This design was run with a modified .lib file in place of the original IHP SG13G2 PDK's. Gate delays, capacitances and power were changed (see the excerpt below), so these are not the results of the original IHP SG13G2. The PDK's .lef, .gds and wire RC files are unchanged.

## src/rtl/pyramid_row_tracker_if.sv

```systemverilog
// pyramid_row_tracker_if: upstream count stream plus the record valid/ready channel.
interface pyramid_row_tracker_if #(
    parameter int CW   = 4,
    parameter int IDXW = 4
);
    logic [CW-1:0]   in_count;
    logic            in_row_end;
    logic            in_pyr_end;
    logic            out_valid;
    logic            out_ready;
    logic [IDXW-1:0] out_row_idx;
    logic [CW:0]     out_row_len;
    logic            out_last;
    modport master (
        output in_count, in_row_end, in_pyr_end, out_ready,
        input  out_valid, out_row_idx, out_row_len, out_last
    );
    modport slave (
        input  in_count, in_row_end, in_pyr_end, out_ready,
        output out_valid, out_row_idx, out_row_len, out_last
    );
endinterface

```

## src/rtl/pyramid_row_tracker.sv

```systemverilog
// pyramid_row_tracker: turns rows into FIFO-buffered records; define PYR_TRACK_CHECK_EN to build the sequence checker.
module pyramid_row_tracker #(
    parameter int CW    = 4,
    parameter int IDXW  = 4,
    parameter int DEPTH = 4
) (
    input  logic                 clk,
    input  logic                 reset,
    pyramid_row_tracker_if.slave bus,
    output logic                 overflow_o,
    output logic                 seq_err_o
);
    localparam int AW = $clog2(DEPTH);
    localparam int RW = IDXW + CW + 2;
    typedef enum logic {SYNC, RUN} state_t;
    state_t          state_q;
    logic [CW-1:0]   prev_q;
    logic            pyr_end_q;
    logic [IDXW-1:0] row_idx_q, row_idx_d;
    logic [AW:0]     wr_q, rd_q, wr_d, rd_d, cnt_d;
    logic [RW-1:0]   mem_q [DEPTH];
    logic [RW-1:0]   head_q, head_d, rec;
    logic            valid_q, ovf_q, ovf_d;
    logic            run, pyr_rise, push, pop, full, push_ok;
    always_comb begin
        run       = state_q == RUN;
        pyr_rise  = bus.in_pyr_end & ~pyr_end_q;
        push      = run & bus.in_row_end;
        pop       = valid_q & bus.out_ready;
        full      = (wr_q - rd_q) == (AW+1)'(DEPTH);
        push_ok   = push & (~full | pop);
        rec       = {row_idx_q, {1'b0, prev_q} + (CW+1)'(1), pyr_rise};
        wr_d      = wr_q + (AW+1)'(push_ok);
        rd_d      = rd_q + (AW+1)'(pop);
        cnt_d     = wr_d - rd_d;
        // the new record becomes head only when it lands in the slot the read pointer moves to
        head_d    = cnt_d == '0 ? head_q
                  : (push_ok && wr_q[AW-1:0] == rd_d[AW-1:0]) ? rec
                  : mem_q[rd_d[AW-1:0]];
        row_idx_d = !push ? row_idx_q : pyr_rise ? '0 : row_idx_q + IDXW'(1);
        ovf_d     = ovf_q | (push & full & ~pop);
    end
    always_ff @(posedge clk or posedge reset) begin
        if (reset) begin
            state_q   <= SYNC;
            prev_q    <= '0;
            pyr_end_q <= 1'b0;
            row_idx_q <= '0;
            wr_q      <= '0;
            rd_q      <= '0;
            head_q    <= '0;
            valid_q   <= 1'b0;
            ovf_q     <= 1'b0;
        end else begin
            state_q   <= RUN;
            prev_q    <= bus.in_count;
            pyr_end_q <= bus.in_pyr_end;
            row_idx_q <= row_idx_d;
            wr_q      <= wr_d;
            rd_q      <= rd_d;
            head_q    <= head_d;
            valid_q   <= cnt_d != '0;
            ovf_q     <= ovf_d;
        end
    end
    always_ff @(posedge clk) begin
        if (push_ok) mem_q[wr_q[AW-1:0]] <= rec;
    end
`ifdef PYR_TRACK_CHECK_EN
    logic err_q, err_d;
    always_comb begin
        err_d = err_q | (run & (bus.in_row_end ? bus.in_count != '0
                                               : bus.in_count != prev_q + CW'(1)));
    end
    always_ff @(posedge clk or posedge reset) begin
        if (reset) err_q <= 1'b0;
        else err_q <= err_d;
    end
    assign seq_err_o = err_q;
`else
    assign seq_err_o = 1'b0;
`endif
    assign bus.out_valid = valid_q;
    assign {bus.out_row_idx, bus.out_row_len, bus.out_last} = head_q;
    assign overflow_o = ovf_q;
endmodule

```

## src/flat_wrapper.sv

```systemverilog
// flat-port wrapper written by rule: the top's interface ports become plain ports
module pyramid_row_tracker_flat 
#(
    parameter int CW    = 4,
    parameter int IDXW  = 4,
    parameter int DEPTH = 4
)
  (clk, reset, overflow_o, seq_err_o, bus_in_count, bus_in_row_end, bus_in_pyr_end, bus_out_ready, bus_out_valid, bus_out_row_idx, bus_out_row_len, bus_out_last);
  pyramid_row_tracker_if #(.CW(CW), .IDXW(IDXW)) bus_i ();
  input  logic clk;
  input  logic reset;
  output logic overflow_o;
  output logic seq_err_o;
  input wire logic [$bits(bus_i.in_count)-1:0] bus_in_count;
  input wire logic [$bits(bus_i.in_row_end)-1:0] bus_in_row_end;
  input wire logic [$bits(bus_i.in_pyr_end)-1:0] bus_in_pyr_end;
  input wire logic [$bits(bus_i.out_ready)-1:0] bus_out_ready;
  output wire logic [$bits(bus_i.out_valid)-1:0] bus_out_valid;
  output wire logic [$bits(bus_i.out_row_idx)-1:0] bus_out_row_idx;
  output wire logic [$bits(bus_i.out_row_len)-1:0] bus_out_row_len;
  output wire logic [$bits(bus_i.out_last)-1:0] bus_out_last;
  assign bus_i.in_count = bus_in_count;
  assign bus_i.in_row_end = bus_in_row_end;
  assign bus_i.in_pyr_end = bus_in_pyr_end;
  assign bus_i.out_ready = bus_out_ready;
  assign bus_out_valid = bus_i.out_valid;
  assign bus_out_row_idx = bus_i.out_row_idx;
  assign bus_out_row_len = bus_i.out_row_len;
  assign bus_out_last = bus_i.out_last;
  pyramid_row_tracker #(.CW(CW), .IDXW(IDXW), .DEPTH(DEPTH)) u_core (.clk(clk), .reset(reset), .bus(bus_i), .overflow_o(overflow_o), .seq_err_o(seq_err_o));
endmodule
```

## config.mk

```make
export PLATFORM = ihp-sg13g2
export DESIGN_NAME = pyramid_row_tracker_flat
export DESIGN_NICKNAME = d
export VERILOG_FILES = /design/src/rtl/pyramid_row_tracker_if.sv /design/src/rtl/pyramid_row_tracker.sv /design/src/flat_wrapper.sv
export SDC_FILE = /design/constraint.sdc
export NUM_CORES = 1
export LEC_CHECK = 0
export BUFFER_PORTS_ARGS = -buffer_cell sg13g2_buf_4
export CORE_MARGIN = 20
export CORE_UTILIZATION = 25
export CTS_CLUSTER_DIAMETER = 30
export DETAILED_ROUTE_END_ITERATION = 10
export GPL_ROUTABILITY_DRIVEN = 0
export GPL_TIMING_DRIVEN = 0
export LIB_FILES = /design/modified/sg13g2_stdcell_typ_1p20V_25C.lib
export PLACE_DENSITY = 0.47
export SYNTH_ARGS = -nofsm -noshare
export SYNTH_HDL_FRONTEND = slang
export SYNTH_SLANG_ARGS = --single-unit
```

## constraint.sdc

```tcl
create_clock -name clk -period 2 [get_ports clk]
set_input_delay 0.4 -clock clk [delete_from_list [all_inputs] [get_ports clk]]
set_output_delay 0.4 -clock clk [all_outputs]
set_load 0.005 [all_outputs]
```

## ihp-sg13g2_excerpts/config.mk

```make
# Some lines of ihp-sg13g2/config.mk
# The design's config.mk overrides what is set with ?=.
export DONT_USE_CELLS += \
sg13g2_lgcp_1 \
sg13g2_sighold \
sg13g2_slgcp_1 \
sg13g2_dfrbp_2
export IO_PLACER_V ?= Metal2
export IO_PLACER_H ?= Metal3
export CORE_MARGIN ?= 17.5
export PLACE_DENSITY ?= 0.65
export MIN_ROUTING_LAYER    ?= Metal2
export MAX_ROUTING_LAYER    ?= Metal5
```

## ihp-sg13g2_excerpts/tech.lef

```lef
# Some lines of ihp-sg13g2/lef/sg13g2_tech.lef
LAYER Metal1
  TYPE ROUTING ;
  DIRECTION HORIZONTAL ;
  PITCH 0.42 ;
  WIDTH 0.16 ;
END Metal1
LAYER Metal2
  TYPE ROUTING ;
  DIRECTION VERTICAL ;
  PITCH 0.48 ;
  WIDTH 0.20 ;
END Metal2
LAYER Metal3
  TYPE ROUTING ;
  DIRECTION HORIZONTAL ;
  PITCH 0.42 ;
  WIDTH 0.20 ;
END Metal3
LAYER Metal4
  TYPE ROUTING ;
  DIRECTION VERTICAL ;
  PITCH 0.48 ;
  WIDTH 0.20 ;
END Metal4
LAYER Metal5
  TYPE ROUTING ;
  DIRECTION HORIZONTAL ;
  PITCH 0.42 ;
  WIDTH 0.20 ;
END Metal5
# Some lines of ihp-sg13g2/lef/sg13g2_stdcell.lef
SITE CoreSite
  CLASS CORE ;
  SIZE 0.48 BY 3.78 ;
END CoreSite
```

## ihp-sg13g2_excerpts/setRC.tcl

```tcl
# Some lines of ihp-sg13g2/setRC.tcl
# kohm/um and pF/um, for estimates until the routed wires are extracted.
set_layer_rc -layer Metal2 -resistance 2.53519E-03 -capacitance 1.69121E-04
set_layer_rc -layer Metal3 -resistance 1.54329E-03 -capacitance 1.82832E-04
set_layer_rc -layer Metal4 -resistance 6.31424E-04 -capacitance 1.66454E-04
set_layer_rc -layer Metal5 -resistance 6.84051E-04 -capacitance 8.57431E-05
set_wire_rc -signal -resistance 2.07259E-03 -capacitance 1.73072E-04
set_wire_rc -clock -resistance 2.48603E-03 -capacitance 1.44812E-04
```

## ihp-sg13g2_excerpts/modified/cells.lib

```liberty
/* modified .lib (not the original values) */
/* Excerpt of the modified library that the flow read. Cells: for some kinds of gate, the type with
   the most total area after synthesis of the first run. It also covers part of the worst setup path
   after synthesis of the first run. Delay tables are given for some arcs of that path, cut to the
   rows and columns near its slews and loads. Of an arc's conditions, only those that set its delay
   on the path are kept. Further tables are examples, with their first few index points only. Other
   cells, attributes and tables are omitted. */
/* /design/modified/sg13g2_stdcell_typ_1p20V_25C.lib (modified) */
library (sg13g2_stdcell_typ_1p20V_25C) {
  delay_model : table_lookup;
  capacitive_load_unit (1,pf);
  leakage_power_unit : "1pW";
  time_unit : "1ns";
  voltage_unit : "1V";
  nom_voltage : 1.2;
  power_lut_template (POWER_7x7ds1) {
    variable_1 : input_transition_time;
    variable_2 : total_output_net_capacitance;
  }
  lu_table_template (TIMING_DELAY_7x7ds1) {
    variable_1 : input_net_transition;
    variable_2 : total_output_net_capacitance;
  }
  power_lut_template (passive_POWER_7x1ds1) {
    variable_1 : input_transition_time;
  }
  cell (sg13g2_a21oi_1) {
    area : 9.072;
    cell_leakage_power : 72.1205;
    pin (Y) {
      direction : "output";
      function : "!((A1*A2)+B1)";
    }
    pin (A1) {
      direction : "input";
      capacitance : 0.00262211;
      rise_capacitance : 0.00259775;
      fall_capacitance : 0.00264647;
    }
    pin (A2) {
      direction : "input";
      capacitance : 0.00265306;
      rise_capacitance : 0.00269336;
      fall_capacitance : 0.00261275;
    }
    pin (B1) {
      direction : "input";
      capacitance : 0.00250411;
      rise_capacitance : 0.00256546;
      fall_capacitance : 0.00244278;
    }
  }
  cell (sg13g2_a221oi_1) {
    area : 14.5152;
    pin (Y) {
      direction : "output";
      function : "!((A1*A2)+(B1*B2)+C1)";
      timing () {
        related_pin : "B2";
        timing_sense : negative_unate;
        timing_type : combinational;
        when : "(A1 * !A2 * B1 * !C1)";
        cell_rise (TIMING_DELAY_7x7ds1) {
          index_1 ("0.0966, 0.174");
          index_2 ("0.001, 0.0234");
          values ( \
            "0.133542, 0.330838", \
            "0.154339, 0.357054" \
          );
        }
      }
    }
    pin (A1) {
      direction : "input";
      capacitance : 0.0025809;
      rise_capacitance : 0.00255889;
      fall_capacitance : 0.00260291;
    }
    pin (A2) {
      direction : "input";
      capacitance : 0.00261215;
      rise_capacitance : 0.00265416;
      fall_capacitance : 0.00257015;
    }
    pin (B1) {
      direction : "input";
      capacitance : 0.00254434;
      rise_capacitance : 0.0025371;
      fall_capacitance : 0.00255158;
    }
    pin (B2) {
      direction : "input";
      capacitance : 0.00262791;
      rise_capacitance : 0.00268417;
      fall_capacitance : 0.00257167;
    }
    pin (C1) {
      direction : "input";
      capacitance : 0.00248463;
      rise_capacitance : 0.00255203;
      fall_capacitance : 0.00241723;
    }
  }
  cell (sg13g2_and2_1) {
    area : 9.072;
    cell_leakage_power : 66.0528;
    pin (X) {
      direction : "output";
      function : "(A*B)";
      timing () {
        related_pin : "A";
        timing_sense : positive_unate;
        timing_type : combinational;
        cell_rise (TIMING_DELAY_7x7ds1) {
          index_1 ("0.0186, 0.0966, 0.174");
          index_2 ("0.001, 0.0234");
          values ( \
            "0.0616567, 0.125626", \
            "0.0915931, 0.156468", \
            "0.111238, 0.176881" \
          );
        }
      }
    }
    pin (A) {
      direction : "input";
      capacitance : 0.0021866;
      rise_capacitance : 0.00218816;
      fall_capacitance : 0.00218504;
    }
    pin (B) {
      direction : "input";
      capacitance : 0.00218106;
      rise_capacitance : 0.00222697;
      fall_capacitance : 0.00213516;
    }
  }
  cell (sg13g2_buf_1) {
    area : 7.2576;
    cell_leakage_power : 61.7775;
    pin (X) {
      direction : "output";
      function : "A";
    }
    pin (A) {
      direction : "input";
      capacitance : 0.00172018;
      rise_capacitance : 0.00174247;
      fall_capacitance : 0.00169788;
    }
  }
  cell (sg13g2_buf_4) {
    area : 14.5152;
    pin (X) {
      direction : "output";
      function : "A";
      timing () {
        related_pin : "A";
        timing_sense : positive_unate;
        timing_type : combinational;
        cell_rise (TIMING_DELAY_7x7ds1) {
          index_1 ("0.0186, 0.0966, 0.174");
          index_2 ("0.001, 0.0936");
          values ( \
            "0.102751, 0.212384", \
            "0.163215, 0.274563", \
            "0.206, 0.320934" \
          );
        }
      }
    }
    pin (A) {
      direction : "input";
      capacitance : 0.00281363;
      rise_capacitance : 0.00293299;
      fall_capacitance : 0.00269428;
    }
  }
  cell (sg13g2_dfrbpq_1) {
    area : 48.9888;
    cell_leakage_power : 459.464;
    pin (Q) {
      direction : "output";
      function : "IQ";
      timing () {
        related_pin : "CLK";
        timing_sense : non_unate;
        timing_type : rising_edge;
        cell_rise (TIMING_DELAY_7x7ds1) {
          index_1 ("0.0186, 0.0966");
          index_2 ("0.001, 0.0234, 0.039");
          values ( \
            "0.228216, 0.323472, 0.386713", \
            "0.283069, 0.379165, 0.442576" \
          );
        }
      }
    }
    pin (CLK) {
      direction : "input";
      capacitance : 0.00301895;
      rise_capacitance : 0.00323659;
      fall_capacitance : 0.00276504;
      internal_power () {
        rise_power (passive_POWER_7x1ds1) {
          index_1 ("0.0186, 0.0966");
          values ( \
            "0.00850604, 0.00820859" \
          );
        }
      }
    }
    pin (D) {
      direction : "input";
      capacitance : 0.00154739;
      rise_capacitance : 0.00153639;
      fall_capacitance : 0.00155839;
    }
    pin (RESET_B) {
      direction : "input";
      capacitance : 0.00554446;
      rise_capacitance : 0.00555528;
      fall_capacitance : 0.00553543;
    }
    ff (IQ,IQN) {
      clear : "RESET_B'";
      clocked_on : "CLK";
      next_state : "D";
    }
  }
  cell (sg13g2_inv_1) {
    area : 5.4432;
    cell_leakage_power : 53.5527;
    pin (Y) {
      direction : "output";
      function : "!(A)";
      timing () {
        related_pin : "A";
        timing_sense : negative_unate;
        timing_type : combinational;
        cell_rise (TIMING_DELAY_7x7ds1) {
          index_1 ("0.0186, 0.0966");
          index_2 ("0.001, 0.0234, 0.039");
          values ( \
            "0.01748, 0.0721624, 0.108916", \
            "0.0338584, 0.108272, 0.146491" \
          );
        }
      }
    }
    pin (A) {
      direction : "input";
      capacitance : 0.00220794;
      rise_capacitance : 0.00224778;
      fall_capacitance : 0.0021681;
    }
  }
  cell (sg13g2_mux2_1) {
    area : 18.144;
    cell_leakage_power : 201.998;
    pin (X) {
      direction : "output";
      function : "(!S*A0)+(S*A1)";
      timing () {
        related_pin : "S";
        timing_sense : negative_unate;
        timing_type : combinational;
        when : "(A0 * !A1)";
        cell_fall (TIMING_DELAY_7x7ds1) {
          index_1 ("0.0186, 0.0966");
          index_2 ("0.001, 0.0234");
          values ( \
            "0.205138, 0.302932", \
            "0.254548, 0.352236" \
          );
        }
      }
      internal_power () {
        related_pin : "S";
        rise_power (POWER_7x7ds1) {
          index_1 ("0.0186, 0.0966, 0.174");
          index_2 ("0.001, 0.0234, 0.039");
          values ( \
            "0.00707988, 0.00737675, 0.0073982", \
            "0.00700864, 0.00729045, 0.007336", \
            "0.0069843, 0.00721089, 0.00725894" \
          );
        }
      }
    }
    pin (A0) {
      direction : "input";
      capacitance : 0.00300299;
      rise_capacitance : 0.00304885;
      fall_capacitance : 0.00295713;
    }
    pin (A1) {
      direction : "input";
      capacitance : 0.00311538;
      rise_capacitance : 0.00316105;
      fall_capacitance : 0.00306971;
    }
    pin (S) {
      direction : "input";
      capacitance : 0.00545433;
      rise_capacitance : 0.00550432;
      fall_capacitance : 0.00540435;
    }
  }
  cell (sg13g2_nand2_1) {
    area : 7.2576;
    cell_leakage_power : 51.9972;
    pin (Y) {
      direction : "output";
      function : "!(A*B)";
      timing () {
        related_pin : "B";
        timing_sense : negative_unate;
        timing_type : combinational;
        cell_rise (TIMING_DELAY_7x7ds1) {
          index_1 ("0.0186, 0.0966");
          index_2 ("0.001, 0.0234");
          values ( \
            "0.0283326, 0.0965536", \
            "0.0558932, 0.142816" \
          );
        }
      }
    }
    pin (A) {
      direction : "input";
      capacitance : 0.00222217;
      rise_capacitance : 0.00225428;
      fall_capacitance : 0.00219005;
    }
    pin (B) {
      direction : "input";
      capacitance : 0.00229315;
      rise_capacitance : 0.00238394;
      fall_capacitance : 0.00220235;
    }
  }
  cell (sg13g2_nor3_1) {
    area : 9.072;
    cell_leakage_power : 44.6895;
    pin (Y) {
      direction : "output";
      function : "!(A+B+C)";
      timing () {
        related_pin : "A";
        timing_sense : negative_unate;
        timing_type : combinational;
        cell_rise (TIMING_DELAY_7x7ds1) {
          index_1 ("0.0186, 0.0966, 0.174");
          index_2 ("0.001, 0.0234, 0.039");
          values ( \
            "0.0598779, 0.21497, 0.321471", \
            "0.0798252, 0.236328, 0.343163", \
            "0.0919394, 0.253253, 0.360255" \
          );
        }
      }
    }
    pin (A) {
      direction : "input";
      capacitance : 0.00319164;
      rise_capacitance : 0.00314834;
      fall_capacitance : 0.00323493;
    }
    pin (B) {
      direction : "input";
      capacitance : 0.0032036;
      rise_capacitance : 0.00319341;
      fall_capacitance : 0.00321379;
    }
    pin (C) {
      direction : "input";
      capacitance : 0.00307269;
      rise_capacitance : 0.00315475;
      fall_capacitance : 0.00299062;
    }
  }
  cell (sg13g2_o21ai_1) {
    area : 9.072;
    cell_leakage_power : 62.0536;
    pin (Y) {
      direction : "output";
      function : "!((A1+A2)*B1)";
      timing () {
        related_pin : "A1";
        timing_sense : negative_unate;
        timing_type : combinational;
        cell_rise (TIMING_DELAY_7x7ds1) {
          index_1 ("0.0186, 0.0966");
          index_2 ("0.001, 0.0234");
          values ( \
            "0.0922413, 0.308605", \
            "0.131581, 0.353324" \
          );
        }
      }
      internal_power () {
        related_pin : "B1";
        rise_power (POWER_7x7ds1) {
          index_1 ("0.0186, 0.0966");
          index_2 ("0.001, 0.0234");
          values ( \
            "0.0021922, 0.00285698", \
            "0.00199367, 0.00255146" \
          );
        }
      }
    }
    pin (A1) {
      direction : "input";
      capacitance : 0.00333783;
      rise_capacitance : 0.00342954;
      fall_capacitance : 0.00324613;
    }
    pin (A2) {
      direction : "input";
      capacitance : 0.00330719;
      rise_capacitance : 0.00349226;
      fall_capacitance : 0.00312212;
    }
    pin (B1) {
      direction : "input";
      capacitance : 0.00317753;
      rise_capacitance : 0.00326662;
      fall_capacitance : 0.00308844;
    }
  }
  cell (sg13g2_or2_1) {
    area : 9.072;
    cell_leakage_power : 71.2349;
    pin (X) {
      direction : "output";
      function : "(A+B)";
      timing () {
        related_pin : "A";
        timing_sense : positive_unate;
        timing_type : combinational;
        cell_rise (TIMING_DELAY_7x7ds1) {
          index_1 ("0.0186, 0.0966, 0.174");
          index_2 ("0.001, 0.0234");
          values ( \
            "0.0755314, 0.163937", \
            "0.125331, 0.214438", \
            "0.157446, 0.247718" \
          );
        }
      }
    }
    pin (A) {
      direction : "input";
      capacitance : 0.00185156;
      rise_capacitance : 0.00184448;
      fall_capacitance : 0.00185864;
    }
    pin (B) {
      direction : "input";
      capacitance : 0.00172284;
      rise_capacitance : 0.00176172;
      fall_capacitance : 0.00168395;
    }
  }
  cell (sg13g2_tiehi) {
    area : 7.2576;
    cell_leakage_power : 29.6137;
    pin (L_HI) {
      direction : "output";
      function : "1";
    }
  }
  cell (sg13g2_xnor2_1) {
    area : 14.5152;
    cell_leakage_power : 93.4882;
    pin (Y) {
      direction : "output";
      function : "!(A^B)";
      timing () {
        related_pin : "B";
        timing_sense : positive_unate;
        timing_type : combinational;
        when : "A";
        cell_rise (TIMING_DELAY_7x7ds1) {
          index_1 ("0.0186, 0.0966, 0.174, 0.3294");
          index_2 ("0.001, 0.0234");
          values ( \
            "0.0524154, 0.10387", \
            "0.0772549, 0.12987", \
            "0.0936928, 0.146996", \
            "0.116911, 0.172137" \
          );
        }
      }
    }
    pin (A) {
      direction : "input";
      capacitance : 0.00511583;
      rise_capacitance : 0.00514603;
      fall_capacitance : 0.00508563;
    }
    pin (B) {
      direction : "input";
      capacitance : 0.00463036;
      rise_capacitance : 0.00464975;
      fall_capacitance : 0.00461098;
    }
  }
}
```

(results with the modified .lib)
* The excerpt's cells in the synthesized netlist of the first run
** Instances and area
- dfrbpq_1 :: number 68, area of all instances 3331.2 µm²
- mux2_1 :: number 61, area of all instances 1106.8 µm²
- o21ai_1 :: number 37, area of all instances 335.7 µm²
- nor3_1 :: number 24, area of all instances 217.7 µm²
- or2_1 :: number 20, area of all instances 181.4 µm²
- a21oi_1 :: number 18, area of all instances 163.3 µm²
- nand2_1 :: number 21, area of all instances 152.4 µm²
- xnor2_1 :: number 9, area of all instances 130.6 µm²
- buf_1 :: number 17, area of all instances 123.4 µm²
- inv_1 :: number 18, area of all instances 98.0 µm²
- a221oi_1 :: number 2, area of all instances 29.0 µm²
- buf_4 :: number 2, area of all instances 29.0 µm²
- and2_1 :: number 3, area of all instances 27.2 µm²
- tiehi :: number 1, area of all instances 7.3 µm²
- types not in the excerpt (15) :: number 67, area of all instances 712.7 µm²
- total :: number 368, area of all instances 6645.8 µm²

* Cell delays on the worst setup path before layout of the first run
Ideal clock, no wire load.
** Launch
- Path type :: input port to flip-flop
- Input arrival :: 0.4000 ns
** Arc by arc
- nand2_1 :: timing arc B->Y, transitions fall->rise, input transition 0.0000 ns, load 0.0020 pF, cell delay 0.0247 ns
- buf_2 :: timing arc A->X, transitions rise->rise, input transition 0.0332 ns, load 0.0248 pF, cell delay 0.1444 ns
- nand4_1 :: timing arc B->Y, transitions rise->fall, input transition 0.0892 ns, load 0.0048 pF, cell delay 0.1343 ns
- a221oi_1 :: timing arc B2->Y, transitions fall->rise, input transition 0.1050 ns, load 0.0069 pF, cell delay 0.1879 ns
- xnor2_1 :: timing arc B->Y, transitions rise->rise, input transition 0.1550 ns, load 0.0017 pF, cell delay 0.0914 ns
- nand3b_1 :: timing arc A_N->Y, transitions rise->rise, input transition 0.0528 ns, load 0.0029 pF, cell delay 0.0804 ns
- buf_4 :: timing arc A->X, transitions rise->rise, input transition 0.0495 ns, load 0.0187 pF, cell delay 0.1478 ns
- buf_16 :: timing arc A->X, transitions rise->rise, input transition 0.0538 ns, load 0.0511 pF, cell delay 0.1202 ns
- mux2_1 :: timing arc S->X, transitions rise->fall, input transition 0.0408 ns, load 0.0016 pF, cell delay 0.2216 ns
** End of the path
- Arrival :: 1.5527 ns
- Required time :: 1.8137 ns
- Path slack :: 0.2610 ns

(results with the modified .lib)
==> run metrics, run 1 <==
number of port buffers=20; Max Cap Viol=0; final layout net count=502; Total GRT Usage=0.0486; Yosys top cell area share=0.501; TritonCTS Sinks=68; Synth cell types=29; crit path time final=between 1500 and 2000 ps; Max Clock Freq=0.511 GHz; Sequential Power Share=0.318; top cells by area, synth=dfrbpq_1, mux2_1, o21ai_1; largest net degree at the start of global routing=17; Final ANT Viol Nets=0; worst r2r dst=u_core.head_q[9]; Via density=5.90; TAP cells=0; total CTS buffers=17; worst hold endpoint=u_core.prev_q[3]; cells along the critical path=and2_1 -> buf_1 -> buf_8 -> buf_1 -> buf_4 -> nor2_1 -> or2_1 -> a22oi_1 -> mux2_1 -> mux2_1; CTS tree=done; Fin Hold WS=122 ps; die width=a little over 200 µm; IO Count=22; Worst Path Class, Setup=reg2reg; core area=between 20000 and 30000 µm²; internal power=5.21 mW; Worst EP required=2220 ps; leakage=between 500 and 600 nW; PwrDens=approximately 800 nW/µm²; Die Height=203 µm; CP max stage cell=dfrbpq_2; Switching Share=0.251; cell area after synthesis=6650 µm²; HP Class=in2reg; Worst-path clk slew=40 ps; Critical Path Fanout Max=8; Critical R2R Launch=u_core.bus.out_valid; outcome=finished with violations; via count=2969; max-fanout violation count=1; Largest delay share family, worst path=buffers and inverters; Syn. warnings=1; clock power share=0.325; crit start category=flop; Initial DRC Count=a little over 200; vias in the first global route=about 3100; setup violators final=0; Top FF cell, synth=dfrbpq_1; Max Slew Vio Count=0; DP Wirelength=approximately 11000 µm; DRC=0; hold path start=bus_in_count[3]; hold buffer count at CTS=0; Final Instance Count excl. Fillers=between 500 and 600; CTS Buffer Depth=2; root buf cell=buf_8; Inst Count DP=about 460; fin crit share=0.978; Worst R2R Path Depth=10; Critical Path End Type=flop; Design Power=6.96 mW; Psw=roughly 1.7 mW; row cnt=42; Clock Latency Late Sink=410 ps; RSZ-0062 raised after global routing=true; post-synthesis register bit count=about 70; Max-slew headroom=0.838; fin area=8690 µm²; P&R area growth vs syn=30.7%; endpoints failing hold=0; starting density of the core=0.257; crit path DAT=2180 ps; drt total wl=14300 µm; Hold Crit Depth=1; antenna violations before repair=0; DR pass1 iterations=4; area of the die=41200 µm²; worst slew pin tran=406 ps; Comb power frac=0.357; Worst Clk Skew=14.9 ps; Avg Inst Size Synth=18.1 µm²; max incr delay on CP=300 ps; Max IR drop VDD=0.00879 V; ant diodes=0; total gr overflow=0; Mapped Cells=about 370; post-synth top area cell=dfrbpq_1; share of cells above drive strength 1=0.169; wire per inst=roughly 28 µm; number of fill cells in the layout=between 1500 and 2000; first-pass GRT wire length=22000 µm; post-synthesis sequential area ratio=0.501; CP bufs+invs=4; H-tree depth=4; minimum setup slack among reg-to-reg paths=about 44 ps; failing checks=fanout limit; DP Area=about 7500 µm²; Post-Route Setup TNS=0 ps
-- synth_stat cells (2+ instances only) --
master    number
nand4_1        4
buf_2          8
xor2_1         4
a221oi_1       2
nor3_1        24
nand2_1       21
mux2_1        61
buf_1         17
xnor2_1        9
nand3b_1       3
or2_1         20
buf_4          2
nor4_1         2
a22oi_1       10
and2_1         3
o21ai_1       37
a21oi_1       18
nor2_1        22
dfrbpq_1      68
nand3_1        6
buf_8          2
inv_1         18
-- power by group through the flow --
stage	logic [mW]	registers [mW]	clock network [mW]
final	2.49	2.21	2.26
after floorplan	1.58	2.18	0
after detailed placement	2.26	2.23	0
after global routing	2.72	2.26	2.36
after CTS	2.38	2.22	2.29
after global placement	2.15	2.22	0
-- stage by stage --
stage	worst slack, ps	util
after floorplan	261	-
after global placement	-196	0.280
after detailed placement	-691	0.288
after CTS	6.66	0.329
after global routing	-76.5	0.336
final	43.8	0.336
-- flip-flops by register name (all words and copies together), names as in the netlist --
| name | count |
|---|---|
| u_core.mem_q | 40 |
| u_core.head_q | 10 |
| u_core.prev_q | 4 |
| u_core.row_idx_q | 4 |
| u_core.rd_q | 3 |
| u_core.wr_q | 3 |
| u_core.bus.out_valid | 1 |
| u_core.overflow_o | 1 |
| u_core.pyr_end_q | 1 |
| u_core.run | 1 |
-- cell usage in the layout, fill, tap and decap left out, drive strengths merged, types with 9 or more instances in the layout --
cell	netlist	layout
buf	30	125
dfrbpq	68	68
mux2	61	61
tiehi	1	41
o21ai	37	37
nor3	24	24
nor2	22	22
nand2	21	21
or2	20	20
a21oi	18	18
inv	18	18
a22oi	10	10
xnor2	9	9
-- worst max path at each step --
stage                    startpoint                  to  slack (ps)  depth (start not counted)
2_1_floorplan         bus_out_ready    u_core.head_q[6]         260                          9
3_3_place_gp         bus_in_row_end  u_core.mem_q[0][9]        -200                          7
3_5_place_dp          bus_out_ready    u_core.head_q[3]        -690                         12
4_1_cts                  u_core.run    u_core.head_q[2]           7                          8
5_1_grt              u_core.wr_q[1]    u_core.head_q[2]         -80                          9
6_report       u_core.bus.out_valid    u_core.head_q[9]          40                         10
-- timing repair --
action / in CTS / in global routing
setup buffers: 3 / 14
pin swaps: 3 / 5
gates resized for setup: 29 / 18
endpoints found under the setup margin: 40 / 25
-- area by class of cell --
cell class                 count  area (µm²)  share of cell area
sequential                    68        3330               0.384
buffer                        28         296              0.0341
multi-input combinational    250        2880               0.332
clock buffer                  29         924               0.106
tie                           42         305              0.0351
timing repair buffer          68         846              0.0973
inverter                      18        98.0              0.0113
-- logic make-up (layout without fill, tap and decap cells) --
| group | Yosys count | in the layout | synth area share |
|---|---|---|---|
| AND/OR/NAND/NOR | 108 | 108 | 0.141 |
| AO/OA/AOI/OAI | 68 | 68 | 0.0977 |
| flip-flops | 68 | 68 | 0.501 |
| multiplexers | 61 | 61 | 0.167 |
| buffers and inverters | 48 | 143 | 0.0625 |
| XOR/XNOR | 13 | 13 | 0.0284 |
| other | 2 | 42 | 0.00218 |
-- metal layers --
metal   track usage  routed length, µm
Metal5            0                  0
Metal2        0.116               7130
Metal4     0.000319                456
Metal3       0.0822               6730
-- worst register-to-register path, stage delays in order, from the launching register on --
cell and delay [ps]:
dfrbpq_2 300, and2_1 90, buf_1 130, buf_8 160, buf_1 180, buf_4 260, nor2_1 60, or2_1 150
a22oi_1 110, mux2_1 180, mux2_1 150
No activity file was read; power rests on OpenSTA's default activity.
==> inputs of run 2 (changes only) <==
Settings changed: CELL_PAD_IN_SITES_DETAIL_PLACEMENT set to 1, CELL_PAD_IN_SITES_GLOBAL_PLACEMENT set to 1, CORE_MARGIN 20 to not set, PLACE_DENSITY 0.47 to 0.53.
(results with the modified .lib)
==> run 2 against run 1 <==
Net effect: the flow still finishes with violations (fanout limit); non-clock buffer count is 3 higher; core utilization is 0.26 points higher; clock skew is 12 ps lower; clock power hardly changed; sequential share of layout area is 0.29 points lower; combinational power is 6% higher; routed wire length is 12% higher; cell count is 0.60% higher; fmax is 0.12% lower; critical path type unchanged.
==> run metrics, run 2 (synthesis results as in run 1) <==
Total GRT Usage=0.0571 (was 0.0486); DP Area=7460 µm² (was 7450 µm²); most used cell, CP=buf_8; DRC=0 (unchanged); GRT Metal2 Usage=0.136 (was 0.116); first-pass GRT wire length=24200 µm (was 22000 µm); commonest cells after routing, fill and taps aside=dfrbpq_1, mux2_1, buf_1 (unchanged); IO Count=22 (unchanged); register area=3330 µm² (unchanged); Worst EP required=2230 ps (was 2220 ps); Post-Route Setup TNS=0 ps (unchanged); Max Clock Freq=0.511 GHz (about the same); Metal3 Use GR=0.0948 (was 0.0822); PwrDens=814 nW/µm² (was 802 nW/µm²); row cnt=42 (unchanged); outcome=finished with violations (unchanged); Worst Path Class, Setup=reg2reg (unchanged); Via density=6.04 (was 5.90); total gr overflow=0 (unchanged); TAP cells=0 (unchanged); Max IR drop VDD=0.0167 V (was 0.00879 V); Comb power frac=0.371 (was 0.357); failing checks=fanout limit (unchanged); Sequential Power Share=0.311 (was 0.318); worst slew pin tran=450 ps (was 406 ps); TritonCTS Sinks=68 (unchanged); Die Height=198 µm (was 203 µm); max incr delay on CP=270 ps (was 300 ps); CTS tree=done (unchanged); Max Cap Viol=0 (unchanged); clock power share=0.318 (was 0.325); Critical Path End Type=flop (unchanged); Psw=1.85 mW (was 1.75 mW); crit path time final=1960 ps (about the same); leading cell type in the layout, fill and taps excluded=dfrbpq_1 (unchanged); P&R area growth vs syn=31.7% (was 30.7%); die width=198 µm (was 203 µm); Worst-path clk slew=40 ps (about the same); number of port buffers=20 (unchanged); drt total wl=16000 µm (was 14300 µm); Initial DRC Count=245 (was 203); core area=25800 µm² (unchanged); vias in the first global route=3343 (was 3086); total CTS buffers=17 (unchanged); RSZ-0062 raised after global routing=true (unchanged); crit start category=flop (unchanged); wire per inst=31.6 µm (was 28.5 µm); starting density of the core=0.257 (unchanged); HP Class=in2reg (unchanged); final layout net count=505 (was 502); cells along the critical path=buf_8 -> xnor2_1 -> buf_1 -> nand4_1 -> a221oi_1 -> buf_8 -> buf_8 -> mux2_1 -> mux2_1 (was and2_1 -> buf_1 -> buf_8 -> buf_1 -> buf_4 -> nor2_1 -> or2_1 -> a22oi_1 -> mux2_1 -> mux2_1); area of the die=39200 µm² (was 41200 µm²); largest net degree at the start of global routing=17 (unchanged); Clock Latency Late Sink=410 ps (about the same); Metal4 Usage GRT=0.00180 (was 0.000319); DP Wirelength=11800 µm (was 10600 µm); Post-Place Setup Slack=-906 ps (was -691 ps); CTS Buffer Depth=2 (unchanged); area of the multi-input gates=2890 µm² (was 2880 µm²); endpoints failing hold=0 (unchanged); Max Slew Vio Count=0 (unchanged); root buf cell=buf_8 (unchanged); setup violators final=0 (unchanged); number of fill cells in the layout=1801 (was 1666); antenna violations before repair=0 (unchanged); via count=3058 (was 2969); Worst Clk Skew=2.69 ps (was 14.9 ps); fin area=8750 µm² (was 8690 µm²); DR pass1 iterations=4 (unchanged); ant diodes=0 (unchanged); H-tree depth=4 (unchanged); crit path DAT=2190 ps (was 2180 ps); internal power=5.28 mW (was 5.21 mW); Critical Path Fanout Max=8 (unchanged); Worst R2R Path Depth=9 (was 10); Top Usage Layer GRT=Metal2 (unchanged); final worst setup slack=41.4 ps (was 43.8 ps); Hold Crit Depth=1 (unchanged); Max-slew headroom=0.820 (was 0.838); Final ANT Viol Nets=0 (unchanged); CP max stage cell=dfrbpq_1 (was dfrbpq_2); leakage=577 nW (was 599 nW); max-fanout violation count=1 (unchanged); fin crit share=0.979 (was 0.978); Switching Share=0.260 (was 0.251); Layout Utilization=0.339 (was 0.336); share of cells above drive strength 1=0.176 (was 0.169); max reg flops=40 (unchanged)
## run 2: changes by cell type in the layout (fill, tap and decap cells not counted)
| cell | delta |
|---|---|
| nand2_2 | +2 |
| buf_1 | +1 |
| buf_4 | +1 |
| buf_2 | -1 |
| buf_8 | +2 |
| nand2_1 | -2 |
## run 2: path summary, 6_finish.rpt
| check | endpoint | start | slack, ps |
|---|---|---|---|
| setup / recovery | u_core.head_q[4] | u_core.rd_q[1] | 40 |
| hold / removal | u_core.prev_q[3] | bus_in_count[3] | 120 |
| setup reg to reg | u_core.head_q[4] | u_core.rd_q[1] | 40 |
| hold reg to reg | u_core.overflow_o | u_core.overflow_o | 390 |
| max in group asynchronous | u_core.run | reset | 480 |
| min in group asynchronous | u_core.wr_q[0] | reset | 510 |
## run 2: cell type report
cell class,count,share of cell area
multi-input cells,250,0.330
tie cells,42,0.0348
flip-flops and latches,68,0.381
repair buffers,72,0.102
plain buffers,27,0.0354
inverters,18,0.0112
clock buffers,29,0.106
## run 2: metrics by stage
| step | hold WS [ps] | power, mW | cells |
|---|---|---|---|
| floorplan | 368 | 3.76 | 408 |
| global placement | 368 | 4.43 | 428 |
| detailed placement | 374 | 4.57 | 460 |
| CTS | 93.9 | 7.11 | 495 |
| global route | 80.6 | 7.56 | 506 |
| finish | 120 | 7.13 | 506 |
## run 2: layer usage
layer / vias up / part of all wire / wire (µm)
Metal1: 1567 / - / -
Metal2: 1436 / 0.53 / 8420
Metal3: 55 / 0.45 / 7200
Metal4: 0 / 0.023 / 365
Metal5: - / 0 / 0
## run 2: what timing repair did
item,CTS,global route
gates resized for setup,40,14
hold buffers,0,0
pin swaps,4,5
setup endpoints to repair,44,36
setup buffers,8,12
cloned,0,0
## run 2: power by group through the flow
| stage | combinational [mW] | clock (mW) | sequential, mW |
|---|---|---|---|
| 2_1_floorplan | 1.58 | 0 | 2.18 |
| 3_3_place_gp | 2.21 | 0 | 2.22 |
| 3_5_place_dp | 2.34 | 0 | 2.24 |
| 4_1_cts | 2.58 | 2.30 | 2.22 |
| 5_1_grt | 2.92 | 2.37 | 2.26 |
| 6_report | 2.65 | 2.27 | 2.22 |
## run 2: worst max-delay path, delay by kind of cell, from the launching register on
family | cells | cell delay, ps
AOI/OAI and AO/OA | 1 | 210
xor gates and xnor gates | 1 | 120
buffers and inverters | 4 | 600
DFF | 1 | 270
muxes | 2 | 460
and+or+nand+nor | 1 | 130
